<file path="src/rtl/uc_pkg.sv">
// Shared decode constants, jump sub-codes, FSM state type and control bundle
// for the uc microcontroller control unit.
package uc_pkg;

  localparam logic [3:0] CLS_LI  = 4'b0000;
  localparam logic [3:0] CLS_JMP = 4'b0001;
  localparam int         ALU_BIT = 3;

  typedef enum logic [1:0] {
    JMP_J    = 2'b00,
    JMP_JZ   = 2'b01,
    JMP_JNZ  = 2'b10,
    JMP_HALT = 2'b11
  } jmp_e;

  typedef enum logic {
    ST_RUN    = 1'b0,
    ST_HALTED = 1'b1
  } state_e;

  typedef struct packed {
    logic       s_inc;
    logic       s_inm;
    logic       we3;
    logic [2:0] op;
  } ctrl_t;

  // Reset keeps the PC incrementing but blocks register writes.
  localparam ctrl_t CTRL_RESET  = '{s_inc: 1'b1, s_inm: 1'b0, we3: 1'b0, op: 3'b000};
  localparam ctrl_t CTRL_HALTED = '{s_inc: 1'b0, s_inm: 1'b0, we3: 1'b0, op: 3'b000};

endpackage

</file>
<file path="src/rtl/uc_decode.sv">
// Combinational opcode decoder: raw datapath controls plus the event strobes
// the top-level FSM uses to update its flags.
module uc_decode
  import uc_pkg::*;
(
  input  logic [5:0] opcode_i,
  input  logic       zflag_i,
  output ctrl_t      ctrl_o,
  output logic       is_alu_o,
  output logic       is_halt_o,
  output logic       is_illegal_o
);

  always_comb begin
    ctrl_o       = '{s_inc: 1'b1, s_inm: 1'b0, we3: 1'b0, op: 3'b000};
    is_alu_o     = 1'b0;
    is_halt_o    = 1'b0;
    is_illegal_o = 1'b0;

    if (opcode_i[ALU_BIT]) begin
      ctrl_o.we3 = 1'b1;
      ctrl_o.op  = opcode_i[2:0];
      is_alu_o   = 1'b1;
    end else if (opcode_i[3:0] == CLS_LI) begin
      ctrl_o.we3   = 1'b1;
      ctrl_o.s_inm = 1'b1;
    end else if (opcode_i[3:0] == CLS_JMP) begin
      // Conditional jumps look only at the registered flag, never the live z.
      case (opcode_i[5:4])
        JMP_JZ:   ctrl_o.s_inc = ~zflag_i;
        JMP_JNZ:  ctrl_o.s_inc = zflag_i;
        JMP_HALT: begin
          ctrl_o.s_inc = 1'b0;
          is_halt_o    = 1'b1;
        end
        default:  ctrl_o.s_inc = 1'b0;
      endcase
    end else begin
      is_illegal_o = 1'b1;
    end
  end

endmodule

</file>
<file path="src/rtl/uc.sv">
// uc control unit top: decode, RUN/HALTED FSM, zero flag, sticky illegal flag
// and retired-instruction counter.
//
// state     | meaning
// ----------|-------------------------------------------------------------
// ST_RUN    | executing; controls come from the decoder, counter advances
// ST_HALTED | HALT retired; controls forced idle, all flags frozen
module uc
  import uc_pkg::*;
#(
  parameter int CNT_W = 16
) (
  input  logic             clk,
  input  logic             reset,
  input  logic [5:0]       opcode,
  input  logic             z,
  output logic             s_inc,
  output logic             s_inm,
  output logic             we3,
  output logic [2:0]       op,
  output logic             zflag,
  output logic             halted,
  output logic             illegal,
  output logic [CNT_W-1:0] instret
);

  state_e           state_q, state_d;
  logic             zflag_q, zflag_d;
  logic             illegal_q, illegal_d;
  logic [CNT_W-1:0] instret_q, instret_d;

  ctrl_t dec_ctrl;
  ctrl_t ctrl;
  logic  is_alu, is_halt, is_illegal;

  uc_decode u_decode (
    .opcode_i     (opcode),
    .zflag_i      (zflag_q),
    .ctrl_o       (dec_ctrl),
    .is_alu_o     (is_alu),
    .is_halt_o    (is_halt),
    .is_illegal_o (is_illegal)
  );

  always_ff @(posedge clk or negedge reset) begin
    if (!reset) begin
      state_q   <= ST_RUN;
      zflag_q   <= 1'b0;
      illegal_q <= 1'b0;
      instret_q <= '0;
    end else begin
      state_q   <= state_d;
      zflag_q   <= zflag_d;
      illegal_q <= illegal_d;
      instret_q <= instret_d;
    end
  end

  always_comb begin
    state_d   = state_q;
    zflag_d   = zflag_q;
    illegal_d = illegal_q;
    instret_d = instret_q;
    ctrl      = dec_ctrl;

    if (state_q == ST_RUN) begin
      instret_d = instret_q + 1'b1;
      if (is_alu)     zflag_d   = z;
      if (is_illegal) illegal_d = 1'b1;
      if (is_halt)    state_d   = ST_HALTED;
    end else begin
      ctrl = CTRL_HALTED;
    end

    // Reset overrides combinationally so no write slips through before the clock.
    if (!reset) ctrl = CTRL_RESET;
  end

  assign s_inc   = ctrl.s_inc;
  assign s_inm   = ctrl.s_inm;
  assign we3     = ctrl.we3;
  assign op      = ctrl.op;
  assign zflag   = zflag_q;
  assign halted  = (state_q == ST_HALTED);
  assign illegal = illegal_q;
  assign instret = instret_q;

endmodule

</file>
<file path="config.mk">
export PLATFORM = asap7
export DESIGN_NAME = uc
export DESIGN_NICKNAME = d
export VERILOG_FILES = /design/src/rtl/uc_pkg.sv /design/src/rtl/uc_decode.sv /design/src/rtl/uc.sv
export SDC_FILE = /design/constraint.sdc
export NUM_CORES = 1
export LEC_CHECK = 0
export ABC_AREA = 0
export BUFFER_PORTS_ARGS = -buffer_cell BUFx2_ASAP7_75t_R
export CAP_MARGIN = 40
export CORE_MARGIN = 1
export CORE_UTILIZATION = 45
export CORNER = WC
export DETAILED_ROUTE_END_ITERATION = 8
export PLACE_DENSITY = 0.72
export SYNTH_ARGS = -nofsm -noshare
export SYNTH_HDL_FRONTEND = slang
export SYNTH_SLANG_ARGS = --single-unit
export TNS_END_PERCENT = 20
</file>
<file path="constraint.sdc">
# times in ps, capacitances in fF
create_clock -name clk -period 1010 [get_ports clk]
set_clock_uncertainty 10 [all_clocks]
set_input_delay 202 -clock clk [delete_from_list [all_inputs] [get_ports clk]]
set_output_delay 202 -clock clk [all_outputs]
set_load 2 [all_outputs]
</file>
==> summary.txt, run 1 <==
Critical path
  • CP max-delay cell: AND5x1_ASAP7_75t_R
  • Arrival time of the worst setup path: around 430 ps
  • Worst flop-to-flop path startpoint: instret[0]
  • Reg-to-Reg End: instret[15]
  • Crit Path Class: in -> out
  • Most Frequent Cell on Critical Path: BUFx2_ASAP7_75t_R
  • Reg2Reg Setup Slack: 562 ps
  • Type of element capturing the critical path: output port
  • Critical path launch point type: input port
  • Largest stage delay on the critical path: 81 ps
  • Data required time of the critical path: roughly 800 ps
  • R2r worst-path depth: 4
  • CP Max Fanout: 22
  • Sequence of cells on the critical path: BUFx2, AND5x1, OR2x2, BUFx2

Drt
  • First-pass iteration count of the detailed router: 2
  • Via density: 5.18
  • Wire length on M3: 116 um
  • Via count: 995
  • Routed wire length per instance: between 1 and 1.5 um
  • Iter 0 DRT Violations: 11
  • DR WL M4: around 26 um
  • ANT nets after route: 0
  • Length of routed wiring on M2: 80 um
  • Final routed DRC violation total: 0
  • Post-detailed-routing wire length: about 240 um

Min path
  • Worst hold path type: reg -> reg
  • End of the worst hold path: illegal
  • Hold Crit Start: illegal
  • Count of cells along the worst hold path: 1

Finish
  • Antenna cells: 0
  • Final core utilization: 0.628
  • Growth of design area from synthesis to finish: 32.9%
  • Final non-filler cell area: 19.0 um^2
  • Nets: 162
  • Fill cell total of the finished layout: 179
  • Proportion of layout cells with a drive suffix above 1: 0.414

Floorplanning
  • Y dimension of the die: 7.64 um
  • Die Wd: 7.64 um
  • Area of the core: about 30 um^2
  • Starting density of the core: 0.473
  • Count of pins on the block boundary: 34
  • Area of the die: 58.4 um^2
  • Placement Rows: 20

Clock tree
  • Master cell of the clock root buffer: BUFx2_ASAP7_75t_R
  • Maximum buffer depth of the clock tree: 2
  • Clock tree sinks: 19
  • H-tree levels: 1
  • Number of hold-repair buffers added at the cts stage: 0
  • Clock transition at the registers of the reported paths: 47 ps
  • Total clock buffers created by CTS: 3
  • PostCTS Resize Cnt: 0
  • Clock latency reported for the late side of the worst-skew pair: approximately 66 ps
  • Buffer count from post-CTS setup fixing: 0
  • Clock tree from TritonCTS: done

Yosys
  • Unique cell type count in the Yosys netlist: 20
  • Sequential share of the synthesized area: 0.503
  • Proportion of register bits with asynchronous set or reset after synthesis: 1.00
  • Area share of the largest cell type after synthesis: 0.503
  • Syn Area/Cell: 0.146 um^2
  • Leading post-synthesis cells by cell area: DFFASRHQNx1_ASAP7_75t_R, XNOR2x2_ASAP7_75t_R, INVx1_ASAP7_75t_R, AND2x2_ASAP7_75t_R, OR3x1_ASAP7_75t_R
  • Post-synth design cell area: 14.3 um^2
  • Leading register cell type out of synthesis: DFFASRHQNx1_ASAP7_75t_R
  • Library cell occupying the most area in the post-synthesis netlist: DFFASRHQNx1_ASAP7_75t_R
  • Number of cells produced by synthesis: 98
  • Number of flip-flops and latches in the synthesized netlist: 19
  • Synthesis Warnings: 1

Timing
  • Max-slew violation count: 0
  • Tcrit/Tclk final: 0.631
  • Number of hold-slack violations in the final timing report: 0
  • Maximum operating frequency: 1.57 GHz
  • Setup violators final: 0
  • Worst slew margin relative to its limit: 0.563
  • Setup total negative slack: 0 ps
  • Final WS setup: 373 ps
  • Worst slew pin tran: approximately 140 ps
  • Unrepaired setup endpoints after global routing: no
  • Final worst path period need: 637 ps

Global routing
  • Global-route congestion overflow total: 0
  • M4 GRT Util: 0.0269
  • Global Route Usage Sum: 0.0536
  • Maximum number of pins on one net before global-route repair: 23
  • Peak-usage layer in the global routing report: M2
  • M2 track demand over resource: 0.111
  • Global-route wire length before repair: 401 um
  • Number of global-route vias before repair: 968
  • M3 Track Usage GR: 0.0998

Outcome
  • Result of the run: finished clean

Power
  • Total Power Consumption: 0.0000537 W
  • PD cells: 2820 nW/um^2
  • Maximum VDD drop: 2050 uV
  • Leakage power figure: 201 nW

Placement
  • Worst Setup Slack post-DPL: approximately 370 ps
  • Half-perimeter wire length after detailed placement: 197 um
  • Buffers on Ports: 33
  • Post-place instance area: ~19 um^2
  • Final weighted congestion in routability-driven placement: 0.477

Flow run
  • Reported max-cap violation count: 0
==> layout make-up <==
cell class	instances	area [um^2]	area share
sequential	19	7.20	0.378
timing repair buffer	33	2.41	0.126
inverter	24	1.06	0.0559
tie	19	0.831	0.0436
clock buffer	4	0.423	0.0222
tap	40	1.17	0.0613
multi-input combinational	53	5.95	0.312
==> state kept, by name (all words and copies together) (netlist names) <==
| name | flops |
|---|---|
| illegal | 1 |
| zflag | 1 |
| instret | 16 |
| halted | 1 |
==> placed cells by master, fill, tap and decap left out, drive strengths merged <==
cell type  netlist  routed
BUF              1      37
INV             24      24
DFFASRHQN       19      19
TIEHI            1      19
XNOR2           13      13
AND2             6       6
OR3              6       6
OR4              6       6
OR2              5       5
AND3             4       4
AO21             3       3
NOR2             2       2
AND5             2       2
OR5              2       2
OAI21            2       2
NAND2            2       2
==> per-layer routing <==
metal / vias to the layer above / share of wire
M7: - / 0
M6: 0 / 0
M5: 0 / 0.082
M4: 27 / 0.11
M3: 62 / 0.48
M2: 512 / 0.33
M1: 394 / -
==> cells in the mapped netlist, drive strengths merged (3+ instances only) <==
| cell | number |
|---|---|
| AND2 | 6 |
| AND3 | 4 |
| AO21 | 3 |
| DFFASRHQN | 19 |
| INV | 24 |
| OR2 | 5 |
| OR3 | 6 |
| OR4 | 6 |
| XNOR2 | 13 |
==> worst max-delay path, delay by kind of cell <==
kind | cells | cell delay, ps
simple gates | 2 | 114
buf+inv | 2 | 104
==> stage by stage <==
stage          cells  hold WS (ps)
6_report         192          69.4
3_5_place_dp     188          71.7
2_1_floorplan    116          67.6
4_1_cts          192          70.9
3_3_place_gp     188          71.4
5_1_grt          192          72.7
==> kinds of logic (layout without fill, tap and decap cells) <==
family,Yosys count,in the layout,synth area share
simple gates,35,35,0.233
buf+inv,25,61,0.0793
flops,19,19,0.503
xor+xnor,13,13,0.148
compound gates,5,5,0.0346
other cells,1,19,0.00305
==> worst max-delay path by stage <==
stage,startpoint,end
after floorplan,opcode[0],s_inc
after global placement,reset,we3
after detailed placement,reset,we3
after CTS,reset,we3
after global routing,reset,we3
final,reset,we3
==> power breakdown <==
| part | internal (W) | switching [W] | total [W] |
|---|---|---|---|
| Clock | 0.00000563 | 0.00000503 | 0.0000107 |
| Sequential | 0.0000186 | 0.00000406 | 0.0000227 |
| Combinational | 0.0000108 | 0.00000928 | 0.0000203 |
| Total | 0.0000351 | 0.0000184 | 0.0000537 |
No activity file was read; power rests on OpenSTA's default activity.
==> run 2: changes to the inputs <==
PLACE_DENSITY = 0.75   (was 0.72)
clock period = 550 ps   (was 1010 ps; I/O delays follow)
==> run 2 against run 1 <==
  * Critical path depth decreased by 1
  * Sequential cell count did not move
  * Non-clock buffer count rose by 1
  * First-iteration DRC count rose by 120%
  * Wire length decreased by 0.41%
  * Largest cell class unchanged
  * Core utilization fell by 0.19 points
  * Clock power is 38% higher
==> summary.txt, run 2 (synthesis results as in run 1) <==
Power
  • Maximum VDD drop: 3360 uV
  • Total Power Consumption: 0.0000936 W
  • PD cells: 4930 nW/um^2
  • Leakage power figure: between 150 and 200 nW

Timing
  • Setup total negative slack: 0 ps
  • Unrepaired setup endpoints after global routing: no
  • Setup violators final: 0
  • Worst slew margin relative to its limit: 0.631
  • Tcrit/Tclk final: 0.851
  • Worst slack on hold paths: between 15 and 20 ps
  • Final worst path period need: around 470 ps
  • Worst slew pin tran: 118 ps
  • Max-slew violation count: 0
  • Maximum operating frequency: 2.14 GHz
  • Final WS setup: 81.9 ps
  • Number of hold-slack violations in the final timing report: 0

Floorplanning
  • Area of the core: 30.3 um^2
  • Area of the die: around 58 um^2
  • Die Wd: approximately 7.6 um
  • Starting density of the core: 0.473
  • Y dimension of the die: 7.64 um
  • Count of pins on the block boundary: 34
  • Placement Rows: 20

Clock tree
  • Clock transition at the registers of the reported paths: around 46 ps
  • Master cell of the clock root buffer: BUFx2_ASAP7_75t_R
  • Total clock buffers created by CTS: 3
  • Buffer count from post-CTS setup fixing: 0
  • Clock latency reported for the late side of the worst-skew pair: 66 ps
  • Clock tree from TritonCTS: done
  • Maximum buffer depth of the clock tree: 2
  • H-tree levels: 1
  • Number of hold-repair buffers added at the cts stage: 0
  • Clock tree sinks: 19
  • PostCTS Resize Cnt: 0

Drt
  • Via density: 5.10
  • Iter 0 DRT Violations: 24
  • Final routed DRC violation total: 0
  • Routed wire length per instance: 1.26 um
  • Via count: between 900 and 1000
  • First-pass iteration count of the detailed router: 2
  • ANT nets after route: 0
  • Post-detailed-routing wire length: 243 um

Placement
  • Final weighted congestion in routability-driven placement: approximately 0.5
  • Half-perimeter wire length after detailed placement: around 200 um
  • Worst Setup Slack post-DPL: around 110 ps
  • Buffers on Ports: 33

Critical path
  • Family with the most delay on the worst path: flip-flops
  • Largest stage delay on the critical path: 140 ps
  • R2r worst-path depth: 4
  • Critical path launch point type: flip-flop
  • Worst flop-to-flop path startpoint: instret[0]
  • Arrival time of the worst setup path: ~350 ps
  • Reg-to-Reg End: instret[15]
  • Crit Path Class: reg -> out
  • Reg2Reg Setup Slack: approximately 110 ps
  • CP Max Fanout: 8
  • Type of element capturing the critical path: output port
  • Data required time of the critical path: roughly 430 ps
  • Buffers and inverters on the worst path: 1
  • Number of stages on the worst setup path: 3
  • Sequence of cells on the critical path: AND5x1, OR2x2, BUFx2
  • CP max-delay cell: DFFASRHQNx1_ASAP7_75t_R

Min path
  • Worst hold path type: in -> async

Finish
  • Most common library cell in the layout ignoring fill and taps: BUFx2_ASAP7_75t_R
  • Nets: 163
  • Most used cells in the layout excluding fill and tap cells: BUFx2_ASAP7_75t_R, INVx1_ASAP7_75t_R, DFFASRHQNx1_ASAP7_75t_R, TIEHIx1_ASAP7_75t_R, XNOR2x2_ASAP7_75t_R
  • Antenna cells: 0
  • Growth of design area from synthesis to finish: 32.5%
  • Max FFs per register: 16
  • Proportion of layout cells with a drive suffix above 1: 0.418
  • Final core utilization: 0.626

Global routing
  • Maximum number of pins on one net before global-route repair: 19
  • Number of global-route vias before repair: 971
  • Global Route Usage Sum: 0.0529
  • Global-route wire length before repair: 398 um
  • Global-route congestion overflow total: 0

Outcome
  • Result of the run: finished clean

Flow run
  • Reported max-cap violation count: 0
-- run 2: changes by cell type in the layout (fill, tap and decap cells not counted) --
cell / delta
BUFx2_ASAP7_75t_R: +2
BUFx10_ASAP7_75t_R: -1
-- run 2: power breakdown --
group	leakage [nW]	switching, W	internal, W
clock network	3.77	0.00000903	0.00000577
logic	154	0.0000171	0.0000200
registers	40.9	0.00000731	0.0000342
total	198	0.0000334	0.0000599
-- run 2: worst max path at each step --
stage	from	endpoint	slack, ps
after floorplan	instret[0]	instret[15]	122
after global placement	instret[0]	instret[15]	117
after detailed placement	instret[0]	instret[15]	110
after CTS	halted	we3	79
after global routing	halted	we3	65
final	halted	we3	82
-- run 2: per-stage QoR --
stage	std cells	instance area [um^2]
global route	193	19.0
detailed placement	189	18.7
global placement	189	18.7
floorplan	116	15.1
CTS	193	19.0
finish	193	19.0
-- run 2: metal layers --
metal / global-route usage / routed length [um] / vias up
M1: - / - / 394
M2: 0.106 / 88 / 518
M3: 0.104 / 119 / 48
M4: 0.0247 / 18 / 25
M5: 0.0267 / 16 / 0
M6: 0 / 0 / 0
M7: 0 / 0 / -
-- run 2: cell type report --
| cell class | count | area [um^2] |
|---|---|---|
| Inverter | 24 | 1.06 |
| Sequential cell | 19 | 7.20 |
| Clock buffer | 4 | 0.292 |
| Multi-Input combinational cell | 53 | 5.95 |
| Tie cell | 19 | 0.831 |
| Fill cell | 169 | 11.3 |
| Timing Repair Buffer | 34 | 2.48 |
| Tap cell | 40 | 1.17 |
==> run 3: changes to the inputs <==
RECOVER_POWER = 50   (was not set)
==> run 3 against run 2 <==
  * Largest cell class unchanged
  * Highest routed layer unchanged
  * Clock power about the same
  * Hold slack unchanged
  * Wire length unchanged
==> summary.txt, run 3 (synthesis results as in run 1) <==
Finish
  • Growth of design area from synthesis to finish: 32.4%
  • Fill cell total of the finished layout: 170
  • Max FFs per register: 16
  • Area of all sequential standard cells: 7.20 um^2
  • Area taken by multi-input logic gates: 5.95 um^2
  • Most used cells in the layout excluding fill and tap cells: BUFx2_ASAP7_75t_R, INVx1_ASAP7_75t_R, DFFASRHQNx1_ASAP7_75t_R, TIEHIx1_ASAP7_75t_R, XNOR2x2_ASAP7_75t_R
  • Most common library cell in the layout ignoring fill and taps: BUFx2_ASAP7_75t_R
  • Nets: around 160
  • Proportion of layout cells with a drive suffix above 1: 0.412
  • Antenna cells: 0

Critical path
  • Largest stage delay on the critical path: 136 ps
  • Sequence of cells on the critical path: AND5x1, OR2x2, BUFx2
  • Data required time of the critical path: about 430 ps
  • Type of element capturing the critical path: output port
  • Reg2Reg Setup Slack: 106 ps
  • Arrival time of the worst setup path: approximately 340 ps
  • Crit Path Class: reg -> out
  • Start point of the critical path: halted
  • Critical path launch point type: flip-flop
  • Worst flop-to-flop path startpoint: instret[0]
  • CP Max Fanout: 8
  • CP max-delay cell: DFFASRHQNx1_ASAP7_75t_R

Drt
  • ANT nets after route: 0
  • Iter 0 DRT Violations: 24
  • Via density: 5.10
  • First-pass iteration count of the detailed router: 2
  • Via count: about 990
  • Routed wire length per instance: 1.26 um
  • Post-detailed-routing wire length: 243 um
  • Final routed DRC violation total: 0

Power
  • Leakage power figure: between 150 and 200 nW
  • Share of total power consumed by net switching: 0.357
  • Combinational cell fraction of total power: 0.398
  • Total Power Consumption: 0.0000935 W
  • Portion of total power attributed to the clock network: 0.158
  • Maximum VDD drop: between 3000 and 4000 uV
  • Switching pwr: between 0.00003 and 0.00004 W
  • Sequential cell fraction of total power: 0.444
  • PD cells: ~4900 nW/um^2
  • Internal power summed over all cells: 0.0000599 W

Floorplanning
  • Area of the die: 58.4 um^2
  • Count of pins on the block boundary: 34
  • Y dimension of the die: between 7 and 8 um
  • Starting density of the core: 0.473
  • Die Wd: between 7 and 8 um
  • Placement Rows: 20
  • Area of the core: around 30 um^2

Clock tree
  • Clock latency reported for the late side of the worst-skew pair: roughly 66 ps
  • Clock tree sinks: 19
  • Master cell of the clock root buffer: BUFx2_ASAP7_75t_R
  • Buffer count from post-CTS setup fixing: 0
  • Total clock buffers created by CTS: 3
  • H-tree levels: 1
  • Clock transition at the registers of the reported paths: around 46 ps
  • Number of hold-repair buffers added at the cts stage: 0
  • PostCTS Resize Cnt: 0
  • Clock tree from TritonCTS: done
  • Maximum buffer depth of the clock tree: 2

Placement
  • Buffers on Ports: 33
  • Final weighted congestion in routability-driven placement: 0.494
  • Half-perimeter wire length after detailed placement: approximately 200 um
  • Worst Setup Slack post-DPL: between 100 and 150 ps

Outcome
  • Result of the run: finished clean

Timing
  • Final WS setup: just under 90 ps
  • Setup violators final: 0
  • Unrepaired setup endpoints after global routing: no
  • Tcrit/Tclk final: 0.842
  • Worst slew pin tran: 117 ps
  • Max-slew violation count: 0
  • Maximum operating frequency: about 2.2 GHz
  • Worst slew margin relative to its limit: 0.633
  • Worst slack on hold paths: 19.2 ps
  • Final worst path period need: 463 ps
  • Number of hold-slack violations in the final timing report: 0
  • Setup total negative slack: 0 ps

Global routing
  • Number of global-route vias before repair: 971
  • Global-route wire length before repair: 398 um
  • Maximum number of pins on one net before global-route repair: 19
  • Global-route congestion overflow total: 0
  • Global Route Usage Sum: 0.0529

Flow run
  • Reported max-cap violation count: 0

Min path
  • Worst hold path type: in -> async
==> run 3: changes by cell type in the layout (fill, tap and decap cells not counted) <==
cell / change
INVx1_ASAP7_75t_R: +1
INVx2_ASAP7_75t_R: -1
==> run 3: per-layer routing <==
layer / wire length, um / GRT usage / up-vias / part of all wire
M5: 16 / 0.0267 / 0 / 0.066
M2: 88 / 0.106 / 518 / 0.36
M7: 0 / 0 / - / 0
M1: - / - / 394 / -
M6: 0 / 0 / 0 / 0
M4: 18 / 0.0247 / 25 / 0.074
M3: 119 / 0.104 / 48 / 0.49
==> run 3: cell type report <==
type | count | share of cell area
inverters | 24 | 0.0553
repair buffers | 34 | 0.131
flip-flops and latches | 19 | 0.380
multi-input cells | 53 | 0.314
tie cells | 19 | 0.0438
well taps | 40 | 0.0615
clock buffers | 4 | 0.0154
==> run 3: per-stage QoR <==
stage               cells  instance area [um^2]  utilization
floorplan             116                  15.1            -
global placement      189                  18.7        0.616
detailed placement    189                  18.7        0.616
CTS                   193                  19.0        0.626
global route          193                  19.0        0.625
finish                193                  19.0        0.625
==> run 3: path summary, 6_finish.rpt <==
kind / end / cells after the start
setup reg to reg: instret[15] / 4
setup / recovery: we3 / 3
hold reg to reg: illegal / 1
min in group clk: illegal / 1
max in group asynchronous: instret[0] / 2
hold / removal: zflag / 1
==> run 3: worst max-delay path: cells and delay by family (launching register included) <==
family | cells | cell delay [ps]
DFF | 1 | 136
buffers and inverters | 1 | 29
and+or+nand+nor | 2 | 112
==> run 3: power groups by stage <==
| stage | sequential [W] | combinational [W] | clock [W] |
|---|---|---|---|
| floorplan | 0.0000404 | 0.0000275 | 0 |
| global placement | 0.0000421 | 0.0000373 | 0 |
| detailed placement | 0.0000424 | 0.0000375 | 0 |
| CTS | 0.0000416 | 0.0000377 | 0.0000152 |
| global route | 0.0000422 | 0.0000390 | 0.0000164 |
| finish | 0.0000415 | 0.0000372 | 0.0000148 |
